File: config.mk
export PLATFORM = ihp-sg13g2
export DESIGN_NAME = approx_dot_accum
export DESIGN_NICKNAME = d
export VERILOG_FILES = /design/src/rtl/approx_dot_accum_pkg.sv /design/src/rtl/approx_dot_accum_reduce.sv /design/src/rtl/approx_dot_accum.sv
export SDC_FILE = /design/constraint.sdc
export NUM_CORES = 1
export LEC_CHECK = 0
export BUFFER_PORTS_ARGS = -buffer_cell sg13g2_buf_2
export CORE_UTILIZATION = 50
export DETAILED_ROUTE_END_ITERATION = 10
export PLACE_DENSITY = 0.71
export RECOVER_POWER = 25
export SLEW_MARGIN = 10
export SYNTH_ARGS = -nofsm -noshare
export SYNTH_HDL_FRONTEND = slang
export SYNTH_HIERARCHICAL = 1
export SYNTH_SLANG_ARGS = --single-unit
File: constraint.sdc
create_clock -name clk -period 4.9 [get_ports clk]
set_input_delay 0.735 -clock clk [delete_from_list [all_inputs] [get_ports clk]]
set_output_delay 0.735 -clock clk [all_outputs]
set_load 0.05 [all_outputs]
File: src/rtl/approx_dot_accum_pkg.sv
// Shared defaults, width helpers and FSM state type for the approximate dot-product accumulator.
// The mod-Q stage is present only when APPROX_DOT_MODQ_EN is defined.
package approx_mul_pkg;

    localparam int SZ_DEFAULT  = 8;
    localparam int LEN_DEFAULT = 16;
    localparam int Q_DEFAULT   = 3329;

    // Ceiling log2; returns 0 for an argument of 1.
    function automatic int clog2(input int value);
        int bits;
        int rest;
        bits = 0;
        rest = value - 1;
        while (rest > 0) begin
            bits = bits + 1;
            rest = rest >> 1;
        end
        return bits;
    endfunction

    // Accumulator width that can never overflow for len full-scale products.
    function automatic int accWidth(input int sz, input int len);
        return 2 * sz + clog2(len);
    endfunction

    typedef enum logic [1:0] {
        ACCUM  = 2'd0,
        REDUCE = 2'd1,
        OUTPUT = 2'd2
    } dotState_t;

endpackage

File: src/rtl/approx_dot_accum_reduce.sv
// Sequential restoring mod-Q reducer: one conditional subtract of Q<<k per cycle, k = ACCW-1..0.
// Used by approx_dot_accum only when APPROX_DOT_MODQ_EN is defined.
module mod_reduce_seq
    import approx_mul_pkg::*;
#(
    parameter int ACCW = 20,
    parameter int Q    = Q_DEFAULT
) (
    input  logic            clk,
    input  logic            rst,
    input  logic            start,
    input  logic [ACCW-1:0] din,
    output logic            done,
    output logic [ACCW-1:0] dout
);

    localparam int KW = (clog2(ACCW) < 1) ? 1 : clog2(ACCW);
    localparam logic [2*ACCW-1:0] QWIDE = (2*ACCW)'(Q);

    logic [ACCW-1:0]   rem;
    logic [KW-1:0]     k;
    logic              running;
    logic [2*ACCW-1:0] qShift;
    logic [ACCW-1:0]   remStep;

    // The compare is done at double width so Q<<k never loses its top bits.
    always_comb begin
        qShift  = QWIDE << k;
        remStep = rem;
        if ({{ACCW{1'b0}}, rem} >= qShift) begin
            remStep = rem - qShift[ACCW-1:0];
        end
    end

    assign done = running && (k == '0);
    assign dout = remStep;

    always_ff @(posedge clk) begin
        if (rst) begin
            rem     <= '0;
            k       <= '0;
            running <= 1'b0;
        end else if (start) begin
            rem     <= din;
            k       <= KW'(ACCW - 1);
            running <= 1'b1;
        end else if (running) begin
            rem <= remStep;
            if (k == '0) begin
                running <= 1'b0;
            end else begin
                k <= k - 1'b1;
            end
        end
    end

endmodule

File: src/rtl/approx_dot_accum.sv
// Accumulates LEN approximate products per dot product behind a valid/ready handshake.
// Define APPROX_DOT_MODQ_EN to reduce each result mod Q before it is presented.
module approx_dot_accum
    import approx_mul_pkg::*;
#(
    parameter int SZ  = SZ_DEFAULT,
    parameter int LEN = LEN_DEFAULT,
    parameter int Q   = Q_DEFAULT,
    localparam int ACCW = accWidth(SZ, LEN)
) (
    input  logic            clk,
    input  logic            rst,
    input  logic            in_valid,
    output logic            in_ready,
    input  logic [2*SZ-1:0] in_prod,
    output logic            out_valid,
    input  logic            out_ready,
    output logic [ACCW-1:0] out_sum,
    output logic            busy
);

    localparam int CNTW = clog2(LEN + 1);

    // Reject parameter sets the accumulator and reducer are not sized for.
    if (LEN < 1 || LEN > 256 || Q < 2 || Q > (2 ** (2 * SZ)) - 1) begin : gBadParams
        $error("approx_dot_accum: illegal LEN or Q");
    end

    dotState_t       state;
    dotState_t       stateNext;
    logic [ACCW-1:0] acc;
    logic [ACCW-1:0] accSum;
    logic [ACCW-1:0] sumReg;
    logic [CNTW-1:0] cnt;
    logic            accept;
    logic            lastAccept;
    logic            handshake;

    assign in_ready   = (state == ACCUM);
    assign out_valid  = (state == OUTPUT);
    assign busy       = (state != ACCUM) || (cnt != '0);
    assign out_sum    = sumReg;
    assign accept     = in_valid && in_ready;
    assign lastAccept = accept && (cnt == CNTW'(LEN - 1));
    assign handshake  = out_valid && out_ready;
    assign accSum     = acc + ACCW'(in_prod);

`ifdef APPROX_DOT_MODQ_EN
    logic            reduceDone;
    logic [ACCW-1:0] reduceOut;

    mod_reduce_seq #(
        .ACCW(ACCW),
        .Q   (Q)
    ) uReduce (
        .clk  (clk),
        .rst  (rst),
        .start(lastAccept),
        .din  (accSum),
        .done (reduceDone),
        .dout (reduceOut)
    );
`endif

    always_comb begin
        stateNext = state;
        case (state)
            ACCUM: begin
                if (lastAccept) begin
`ifdef APPROX_DOT_MODQ_EN
                    stateNext = REDUCE;
`else
                    stateNext = OUTPUT;
`endif
                end
            end
`ifdef APPROX_DOT_MODQ_EN
            REDUCE: begin
                if (reduceDone) begin
                    stateNext = OUTPUT;
                end
            end
`endif
            OUTPUT: begin
                if (out_ready) begin
                    stateNext = ACCUM;
                end
            end
            default: stateNext = ACCUM;
        endcase
    end

    // The result is captured into its own register so out_sum stays put through backpressure.
    always_ff @(posedge clk) begin
        if (rst) begin
            state  <= ACCUM;
            acc    <= '0;
            cnt    <= '0;
            sumReg <= '0;
        end else begin
            state <= stateNext;
            if (handshake) begin
                acc <= '0;
                cnt <= '0;
            end else if (accept) begin
                acc <= accSum;
                cnt <= cnt + 1'b1;
            end
`ifdef APPROX_DOT_MODQ_EN
            if (reduceDone) begin
                sumReg <= reduceOut;
            end
`else
            if (lastAccept) begin
                sumReg <= accSum;
            end
`endif
        end
    end

endmodule

==> metrics.md, run 1 <==
| Metric | Value |
|---|---|
| P_int | `654 uW` |
| Initial Util | `52.5%` |
| FMAX | `382 MHz` |
| Crit path max-delay cell type | `a221oi_1` |
| Clock buffer count from CTS | `9` |
| Final setup violation count | `0` |
| Sequential fraction of the synthesis area | `42.7%` |
| Crit start category | `primary input` |
| Clk sink count | `46` |
| Vias per cell | `5.72` |
| Yosys warning total | `3` |
| Metal3 Track Usage GR | `10.7%` |
| CTS tree | `done` |
| Share of cells above drive strength 1 | `8.32%` |
| RSZ-0062 raised after global routing | `no` |
| Sequential fraction of design power | `66.1%` |
| Cts repair resizes | `0` |
| First-pass DRT Iterations | `4` |
| GPL Wtd Cong | `0.492` |
| Final Hold Viols | `0` |
| Worst-case headroom to the max-slew limit | `81.1%` |
| Post-CTS Setup Bufs | `0` |
| CP required | `5.01 ns` |
| Worst Path Arrival | `2.73 ns` |
| Tap cells | `0` |
| Combinational share of power | `15.5%` |
| Pwr dens | `136 nW/um^2` |
| IO Pins | `43` |
| DRT iter0 DRCs | `191` |
| Post-Syn Area | `5280 um^2` |
| Cells after Synth | `360` |
| Total wire length | `9790 um` |
| Worst Hold Class | `reg -> reg` |
| Max-cap violations | `0` |
| Post-DR wirelength/cell | `21.4 um` |
| Maximum vdd ir drop | `1680 uV` |
| Largest net degree at the start of global routing | `9` |
| Initial antenna violation count | `0` |
| Slowest cell delay on critical path | `0.43 ns` |
| Distinct cells, synth | `29` |
| CP cell instances | `buf_2 > a22oi_1 > o21ai_1 > a221oi_1 > or4_1 > a221oi_1 > o21ai_1 > a21oi_1 > xnor2_1 > nor2_1` |
| FP Rows | `26` |
| Vias in the first global route | `2676` |
| Routing usage on Metal2 | `19.7%` |
| Clk Latency, worst-skew pair | `0.23 ns` |
| Worst slew pin tran | `0.473 ns` |
| Antenna viol nets, final | `0` |
| Top Usage Layer GRT | `Metal2` |
| Clk pin slew, worst setup/hold paths | `0.04 ns` |
| Final #Nets | `477` |
| Root Driver | `buf_4` |
| Vias | `2613` |
| CP Class | `in -> reg` |
| Max-fanout violation count | `0` |
| Delay-heaviest family, CP | `compound AO/OA/AOI/OAI gates` |
| Worst Skew | `0.00437 ns` |
| Die W | `138 um` |
| Fraction of the cycle the final worst path needs | `53.4%` |
| Fin crit period | `2.62 ns` |
| Detailed Place HPWL | `7750 um` |
| Synth Register Bits | `46` |
| Bufs and invs on worst path | `1` |
| Buffers on Ports | `42` |
| Psw | `174 uW` |
| Clk network pwr share | `18.3%` |
| Core Footprint | `10000 um^2` |
| Switching part of the total | `21.0%` |
| Htree depth | `3` |
| Static Leak | `266 nW` |
| Top cells by area, synth | `dfrbpq_1, xnor2_1, nand2_1` |
| Die Area | `19000 um^2` |
| Clk buf depth | `2` |
| Final Max Slew Viols | `0` |
| Hold_buf cts | `0` |
| First-pass GRT wire length | `16100 um` |
| Status | `finished, final reports clean` |
| R2R depth | `9` |
| Metal4 GRT Util | `0%` |
| Leading area contributor after synthesis | `dfrbpq_1` |
| Most used DFF post-synth | `dfrbpq_1` |
| Commonest non-fill, non-tap cell in the layout | `nand2_1` |
| # DRC | `0` |
| Yosys top cell area share | `42.7%` |
| GRT overflow | `0` |
| Hold depth | `2` |
| Highest-count cells in the layout ignoring fill and taps | `nand2_1, nor2_1, dfrbpq_1, tiehi` |
| Die H | `138 um` |
| Mean Syn Cell Area | `14.7 um^2` |
| Setup crit end kind | `flip-flop` |
| Synthesis-to-layout area growth | `15.3%` |
| Crit path depth | `10` |
| Overall Global Routing Usage | `7.32%` |
| # diodes | `0` |
| Post-route setup TNS | `0 ns` |
| WHS | `0.292 ns` |
| CP max FO | `7` |
cells by family after synthesis:
kind of cell / synth area share (%)
xor+xnor: 12.4
flops: 42.7
compound gates: 15.1
buf+inv: 2.92
simple gates: 26.7
other cells: 0.138
metal layers:
metal	up-vias	routed length (um)
Metal3	48	4110
Metal1	1409	-
Metal5	-	0
Metal2	1156	5490
Metal4	0	187
power by group through the flow:
stage / combinational, mW / sequential (mW) / clock (mW)
after floorplan: 0.101 / 0.548 / 0
after global placement: 0.123 / 0.553 / 0
after detailed placement: 0.127 / 0.555 / 0
after CTS: 0.128 / 0.548 / 0.157
after global routing: 0.144 / 0.550 / 0.170
final: 0.129 / 0.548 / 0.152
cell usage after synthesis (6+ instances only):
| cell type | n |
|---|---|
| nand2_1 | 50 |
| nor2_1 | 48 |
| dfrbpq_1 | 46 |
| a21oi_1 | 34 |
| xnor2_1 | 34 |
| o21ai_1 | 22 |
| buf_1 | 14 |
| nor3_1 | 12 |
| xor2_1 | 11 |
| nand3_1 | 9 |
| or2_1 | 9 |
| a221oi_1 | 8 |
| inv_1 | 8 |
| nand2b_1 | 8 |
| nor4_1 | 8 |
| a21o_1 | 6 |
tightest hold or removal path: stages, from the launching register on:
cell and delay [ns]:
dfrbpq_1 0.18, nand2_1 0.03, a21oi_1 0.05
stage by stage:
stage	worst slack (ns)	instances	area (um^2)	total power [mW]	util, %
6_report	2.28	457	6090	0.828	60.6
2_1_floorplan	2.70	405	5600	0.650	-
4_1_cts	2.30	457	6120	0.832	60.9
5_1_grt	2.15	457	6090	0.865	60.6
3_3_place_gp	2.17	446	5980	0.677	59.5
3_5_place_dp	2.06	446	5980	0.681	59.5
sequential cells by signal, summed over array words and instances, names as in the netlist:
| register | count |
|---|---|
| acc | 20 |
| cnt | 5 |
| out_sum | 20 |
| state | 1 |
layout make-up:
cell class,instances,area (um^2)
clock inverters,2,10.9
flip-flops and latches,46,2250
fillers,572,3960
clock buffers,9,131
tie cells,46,334
repair buffers,56,452
inverters,8,43.5
multi-input cells,290,2860
worst paths after layout:
path	start	slack, ns	endpoint
max reg2reg	acc[0]$_SDFFE_PP0P_	2.62	acc[17]$_SDFFE_PP0P_
min reg2reg	out_sum[12]$_SDFFE_PP0P_	0.29	out_sum[12]$_SDFFE_PP0P_
max	in_prod[0]	2.28	acc[17]$_SDFFE_PP0P_
min	out_sum[12]$_SDFFE_PP0P_	0.29	out_sum[12]$_SDFFE_PP0P_
No activity file was read; power rests on OpenSTA's default activity.
==> inputs of run 2 (changes only) <==
--- a/config.mk
+++ b/config.mk
@@ -5,10 +5,11 @@
 export SDC_FILE = /design/constraint.sdc
 export NUM_CORES = 1
 export LEC_CHECK = 0
+export ABC_AREA = 1
 export BUFFER_PORTS_ARGS = -buffer_cell sg13g2_buf_2
 export CORE_UTILIZATION = 50
 export DETAILED_ROUTE_END_ITERATION = 10
-export PLACE_DENSITY = 0.71
+export PLACE_DENSITY = 0.72
 export RECOVER_POWER = 25
 export SLEW_MARGIN = 10
 export SYNTH_ARGS = -nofsm -noshare
==> constraint.sdc (replaced) <==
create_clock -name clk -period 2.5 [get_ports clk]
set_input_delay 0.375 -clock clk [delete_from_list [all_inputs] [get_ports clk]]
set_output_delay 0.375 -clock clk [all_outputs]
set_load 0.05 [all_outputs]
==> run 2 against run 1 <==
Sequential share of layout area rose by 5.0 points. Via count fell by 19%. First-iteration DRC count fell by 51%. Sequential power rose by 92%. Non-clock buffer count rose by 3. Critical path depth rose by 15. Synthesized cell count fell by 18%. Final cell count fell by 12%. Worst setup slack got worse by 1.7 ns. Wire length fell by 24%. Critical endpoint is now out_sum[19]$_SDFFE_PP0P_. Largest cell class is now flip-flops and latches. Largest power group unchanged. Highest routed layer unchanged.
==> metrics.md, run 2 <==
| Metric | Value |
|---|---|
| Crit path from | `acc[0]$_SDFFE_PP0P_` |
| Highest-count cells in the layout ignoring fill and taps | `a21oi_1, dfrbpq_1, tiehi, o21ai_1, nand2_1` |
| Synth top cells by count | `a21oi_1, dfrbpq_1, o21ai_1, nand2_1, inv_1` |
| Buffers on Ports | `42 (unchanged)` |
| Die H | `130 um (-5.7%)` |
| Initial Util | `52.5% (about the same)` |
| Die W | `130 um (-5.7%)` |
| Root Driver | `buf_4` |
| Vias | `2110 (-19%)` |
| Most used DFF post-synth | `dfrbpq_1` |
| Post-DR wirelength/cell | `18.5 um (-14%)` |
| Worst Hold Class | `reg -> reg` |
| Cts repair resizes | `0 (unchanged)` |
| CP max FO | `5 (-2)` |
| CTS tree | `done` |
| First-pass GRT wire length | `12100 um (-25%)` |
| GRT overflow | `0 (unchanged)` |
| CP Class | `reg -> reg` |
| Vias in the first global route | `2141 (-20%)` |
| Max-fanout violation count | `0 (unchanged)` |
| Crit start category | `flip-flop` |
| Count leader, synth | `a21oi_1` |
| Reg2reg start | `acc[0]$_SDFFE_PP0P_` |
| # diodes | `0 (unchanged)` |
| Htree depth | `3 (unchanged)` |
| Sequential fraction of the synthesis area | `50.0% (+7.3 points)` |
| Post-Syn Area | `4510 um^2 (-15%)` |
| Worst slew pin tran | `0.262 ns (-0.211 ns)` |
| Post-place setup slack | `0.394 ns (-1.67 ns)` |
| Mean Syn Cell Area | `15.2 um^2 (+3.8%)` |
| Top cells by area, synth | `dfrbpq_1, a21oi_1, o21ai_1` |
| DRT iter0 DRCs | `94 (-51%)` |
| Worst Skew | `0.00561 ns (+0.00124 ns)` |
| Synth Register Bits | `46 (unchanged)` |
| Final Max Slew Viols | `0 (unchanged)` |
| Commonest non-fill, non-tap cell in the layout | `a21oi_1` |
| Leading area contributor after synthesis | `dfrbpq_1` |
| Post-CTS Setup Bufs | `0 (unchanged)` |
| IO Pins | `43 (unchanged)` |
| Hold depth | `2 (unchanged)` |
| Worst-case headroom to the max-slew limit | `89.5% (+8.4 points)` |
| RSZ-0062 raised after global routing | `no` |
| Status | `finished, final reports clean` |
| Static Leak | `224 nW (-16%)` |
| Vias per cell | `5.28 (-7.7%)` |
| WHS | `0.295 ns (+0.00304 ns)` |
| Worst Path Arrival | `1.98 ns (-0.75 ns)` |
| Overall Global Routing Usage | `6.17% (-1.1 points)` |
| Distinct cells, synth | `23 (-21%)` |
| Setup ws final | `0.630 ns (-1.65 ns)` |
| Clk Latency, worst-skew pair | `0.22 ns (about the same)` |
| Filler Cell Count | `463 (-19%)` |
| R2R depth | `25 (+16)` |
| Pwr dens | `288 nW/um^2 (+110%)` |
| First-pass DRT Iterations | `5 (+1)` |
| Setup crit end kind | `flip-flop` |
| Cells after Synth | `296 (-18%)` |
| CP required | `2.61 ns (-2.40 ns)` |
| Yosys warning total | `3 (unchanged)` |
| Largest net degree at the start of global routing | `9 (unchanged)` |
| Clk sink count | `46 (unchanged)` |
| Initial antenna violation count | `0 (unchanged)` |
| Antenna viol nets, final | `0 (unchanged)` |
| Maximum vdd ir drop | `3860 uV (+130%)` |
| Hold Crit Start | `out_sum[0]$_SDFFE_PP0P_` |
| Detailed Place HPWL | `6000 um (-23%)` |
| Tap cells | `0 (unchanged)` |
| Clk pin slew, worst setup/hold paths | `0.04 ns (about the same)` |
| Fin crit period | `1.87 ns` |
| Total wire length | `7410 um (-24%)` |
| Synthesis-to-layout area growth | `18.9%` |
| Fraction of the cycle the final worst path needs | `74.8%` |
| Max-cap violations | `0 (unchanged)` |
| GPL Wtd Cong | `0.476 (-3.2%)` |
| Final Util | `62.5% (+1.9 points)` |
| Die Area | `16900 um^2 (-11%)` |
| PnR Total Power | `1.54 mW (+86%)` |
| # DRC | `0 (unchanged)` |
| Final Hold Viols | `0 (unchanged)` |
| Core Footprint | `8580 um^2 (-15%)` |
| Clock buffer count from CTS | `9 (unchanged)` |
| Hold_buf cts | `0 (unchanged)` |
| Clk buf depth | `2 (unchanged)` |
| FMAX | `535 MHz` |
| Final setup violation count | `0 (unchanged)` |
| Share of cells above drive strength 1 | `15.3% (+6.9 points)` |
| FP Rows | `24 (-7.7%)` |
| Post-route setup TNS | `0 ns (unchanged)` |
| Final #Nets | `420 (-12%)` |
| Yosys top cell area share | `50.0% (+7.3 points)` |
-- run 2: cell types whose count changed after synthesis, sizes merged, moves of 4 or more --
cell    delta
a21o       -6
a21oi     +12
a221oi     -8
a22oi      -5
buf        -4
inv       +14
nand2      +7
nand2b     -5
nand3      -5
nor2      -33
nor3       -8
nor4       -8
o21ai     +19
xnor2     -24
-- run 2: cell type report --
cell class	instances	area (um^2)	area share, %
clock buffers	9	131	2.44
clock inverters	2	10.9	0.203
multi-input cells	216	2030	37.9
inverters	22	120	2.24
tie cells	46	334	6.23
repair buffers	59	479	8.94
flip-flops and latches	46	2250	42.1
-- run 2: worst paths after layout --
check	to	slack, ns
worst max-delay path	out_sum[19]$_SDFFE_PP0P_	0.63
worst min-delay path	out_sum[0]$_SDFFE_PP0P_	0.30
worst max register to register	out_sum[19]$_SDFFE_PP0P_	0.63
worst min register to register	out_sum[0]$_SDFFE_PP0P_	0.30
-- run 2: power by group --
| group | total, mW | switching, mW | internal [mW] |
|---|---|---|---|
| Sequential | 1.05 | 0.0169 | 1.03 |
| Combinational | 0.199 | 0.121 | 0.0781 |
| Clock | 0.291 | 0.156 | 0.135 |
-- run 2: metal layers --
layer	global-route usage (%)	vias to the layer above	wire, um	share of wire, %
Metal5	0	-	0	0
Metal4	0.138	0	198	2.7
Metal3	9.81	33	3280	44
Metal2	15.5	907	3920	53
Metal1	-	1170	-	-
-- run 2: cell families after synthesis --
kind of cell / after synthesis / share of synthesized area [%]
flops: 46 / 50.0
buf+inv: 33 / 4.75
other cells: 1 / 0.161
simple gates: 105 / 20.2
compound gates: 90 / 18.1
xor+xnor: 21 / 6.77
-- run 2: worst max-delay path, stage by stage (launching register included) --
cell and delay [ns]:
dfrbpq_1 0.22, nand2_2 0.07, o21ai_1 0.15, nand2_1 0.09, nand2_2 0.05, nand2_2 0.05
nand2_2 0.04, nand2_2 0.05, nand2_2 0.05, nand2_2 0.06, nand2_2 0.04, nand3_1 0.10
nand2_2 0.06, nand2_2 0.05, nand2_2 0.05, nand2_2 0.05, nand2_2 0.05, nand2_2 0.05
nand2_2 0.05, nand2_2 0.05, nand2_2 0.06, nand3_1 0.11, nand2_1 0.06, nand2_1 0.07
nor2b_1 0.07, nor2b_1 0.04
-- run 2: through the flow --
step	instance area (um^2)	cells
floorplan	4830	341
global placement	5240	389
detailed placement	5240	389
CTS	5380	400
global route	5360	400
finish	5360	400
==> inputs of run 3 (changes only) <==
--- a/config.mk
+++ b/config.mk
@@ -9,7 +9,7 @@
 export BUFFER_PORTS_ARGS = -buffer_cell sg13g2_buf_2
 export CORE_UTILIZATION = 50
 export DETAILED_ROUTE_END_ITERATION = 10
-export PLACE_DENSITY = 0.72
+export PLACE_DENSITY = 0.75
 export RECOVER_POWER = 25
 export SLEW_MARGIN = 10
 export SYNTH_ARGS = -nofsm -noshare
==> constraint.sdc (replaced) <==
create_clock -name clk -period 1.55 [get_ports clk]
set_input_delay 0.2325 -clock clk [delete_from_list [all_inputs] [get_ports clk]]
set_output_delay 0.2325 -clock clk [all_outputs]
set_load 0.05 [all_outputs]
==> run 3 against run 2 <==
The flow now finishes with violations (setup timing). Non-clock buffer count is 67 higher. Highest routed layer unchanged. Worst setup slack got worse by 0.92 ns. Register-to-register slack lost 0.92 ns. First-iteration DRC count grew 64%. Power rose by 70%. Via count increased by 19%. Sequential share of layout area is 4.5 points lower.
==> metrics.md, run 3 (same netlist as run 2, synthesis figures left out) <==
| Metric | Value |
|---|---|
| Root Driver | `buf_4` |
| RSZ-0062 raised after global routing | `yes` |
| WHS | `0.137 ns (-0.158 ns)` |
| Maximum vdd ir drop | `4470 uV (+16%)` |
| Detailed Place HPWL | `6650 um (+11%)` |
| Vias per cell | `5.37 (+1.9%)` |
| FP Rows | `24 (unchanged)` |
| Die Area | `16900 um^2 (unchanged)` |
| DRT iter0 DRCs | `154 (+64%)` |
| Overall Global Routing Usage | `8.73% (+2.6 points)` |
| Final #Nets | `487 (+16%)` |
| Worst slew pin tran | `0.224 ns (-0.0384 ns)` |
| Max-cap violations | `0 (unchanged)` |
| CTS tree | `done` |
| Initial antenna violation count | `0 (unchanged)` |
| Worst-case headroom to the max-slew limit | `91.1% (+1.5 points)` |
| Total wire length | `9840 um (+33%)` |
| Vias in the first global route | `2712 (+27%)` |
| Placed cell area | `5510 um^2 (+5.2%)` |
| Htree depth | `3 (unchanged)` |
| CP max FO | `5 (unchanged)` |
| Largest net degree at the start of global routing | `9 (unchanged)` |
| Final Hold Viols | `0 (unchanged)` |
| R2R setup slack | `-0.29 ns (-0.92 ns)` |
| Final Max Slew Viols | `0 (unchanged)` |
| Highest-count cells in the layout ignoring fill and taps | `buf_1, tiehi, dfrbpq_1, a21oi_1, o21ai_1` |
| Crit start category | `flip-flop` |
| Commonest non-fill, non-tap cell in the layout | `buf_1` |
| Post-DR wirelength/cell | `21.1 um (+14%)` |
| Initial Util | `52.5% (unchanged)` |
| First-pass DRT Iterations | `4 (-1)` |
| Share of cells above drive strength 1 | `20.8% (+5.5 points)` |
| Die H | `130 um (unchanged)` |
| Die W | `130 um (unchanged)` |
| Final setup violation count | `18 (+18)` |
| Clk sink count | `46 (unchanged)` |
| Clk Latency, worst-skew pair | `0.23 ns (about the same)` |
| PnR Total Power | `2.62 mW (+70%)` |
| Worst Path Arrival | `1.96 ns (-0.02 ns)` |
| CP required | `1.67 ns (-0.94 ns)` |
| # DRC | `0 (unchanged)` |
| Fin crit period | `1.84 ns (-0.0312 ns)` |
| Fraction of the cycle the final worst path needs | `119% (+44 points)` |
| Status | `finished, violations left` |
| Buffers on Ports | `42 (unchanged)` |
| # diodes | `0 (unchanged)` |
| Core Footprint | `8580 um^2 (unchanged)` |
| Max-fanout violation count | `0 (unchanged)` |
| GRT overflow | `0 (unchanged)` |
| Worst Skew | `0.00496 ns (-0.000649 ns)` |
| Clock buffer count from CTS | `9 (unchanged)` |
| Setup crit end kind | `flip-flop` |
| First-pass GRT wire length | `16700 um (+38%)` |
| Antenna viol nets, final | `0 (unchanged)` |
| Static Leak | `196 nW (-12%)` |
| Failing checks | `setup timing` |
| CP Class | `reg -> reg` |
| FMAX | `544 MHz (+1.7%)` |
| Worst Hold Class | `in -> reg` |
| Clk pin slew, worst setup/hold paths | `0.05 ns (about the same)` |
| Synthesis-to-layout area growth | `33.5%` |
| Pwr dens | `436 nW/um^2 (+52%)` |
| Finished Cell Area | `6010 um^2 (+12%)` |
| Setup ws final | `-0.288 ns (-0.919 ns)` |
| Tap cells | `0 (unchanged)` |
| Vias | `2510 (+19%)` |
| IO Pins | `43 (unchanged)` |
| Clk buf depth | `2 (unchanged)` |
| GPL Wtd Cong | `0.488 (+2.5%)` |
## run 3: changes by cell type in the layout (fill, tap and decap cells not counted), sizes merged
cell  delta
buf     +67
## run 3: power by group
| part | internal, mW | switching [mW] |
|---|---|---|
| clock network | 0.217 | 0.266 |
| logic | 0.190 | 0.252 |
| registers | 1.67 | 0.0283 |
| total | 2.08 | 0.546 |
## run 3: cell type report
cell class / count / area [um^2]
Clock buffer: 9 / 131
Clock inverter: 2 / 10.9
Fill cell: 417 / 2570
Inverter: 22 / 127
Multi-Input combinational cell: 216 / 2110
Sequential cell: 46 / 2260
Tie cell: 46 / 334
Timing Repair Buffer: 126 / 1050
## run 3: layer usage
metal / global-route usage [%] / wire length (um) / part of all wire [%] / up-vias
Metal5: 0 / 0 / 0 / -
Metal1: - / - / - / 1309
Metal2: 23.1 / 5080 / 52 / 1105
Metal4: 0.909 / 640 / 6.5 / 0
Metal3: 12.5 / 4120 / 42 / 96
## run 3: worst max-delay path, cell delays in order (launching register included)
cell and delay (ns):
dfrbpq_2 0.21, nor2_2 0.04, o21ai_1 0.12, buf_1 0.11
nand2_2 0.05, nand2_2 0.04, nand2_2 0.05, nand2_2 0.04
nand2_2 0.05, nand2_2 0.05, nand2_2 0.08, nand2_2 0.04
nand3_1 0.08, nand2_2 0.05, nand2_2 0.05, nand2_2 0.04
nand2_2 0.05, nand2_2 0.04, nand2_2 0.05, nand2_2 0.04
nand2_2 0.05, nand2_2 0.06, nand3_1 0.11, nand2_1 0.08
nand2_2 0.06, nor2b_1 0.06, nor2b_1 0.04
## run 3: path summary, 6_finish.rpt
path                            from                      end  cells after the start
max              acc[1]$_SDFFE_PP0P_     acc[19]$_SDFFE_PP0P_                     26
min                              rst    state[1]$_SDFFE_PP0P_                      2
max reg2reg      acc[1]$_SDFFE_PP0P_     acc[19]$_SDFFE_PP0P_                     26
min reg2reg  out_sum[0]$_SDFFE_PP0P_  out_sum[0]$_SDFFE_PP0P_                      2
## run 3: timing repair
action / in CTS / in global routing
hold buffers: 0 / 0
pin swaps: 4 / 15
resized for setup: 10 / 16
setup endpoints to repair: 14 / 36
setup buffers: 68 / 8
## run 3: metrics by stage
stage          TNS [ns]  util, %  worst slack (ns)  std cells
2_1_floorplan    -0.547        -           -0.0932        341
3_3_place_gp      -2.74     64.3            -0.221        418
3_5_place_dp      -3.61     64.3            -0.289        418
4_1_cts           -1.93     72.1            -0.126        497
5_1_grt           -5.98     70.1            -0.388        467
6_report          -3.47     70.1            -0.288        467
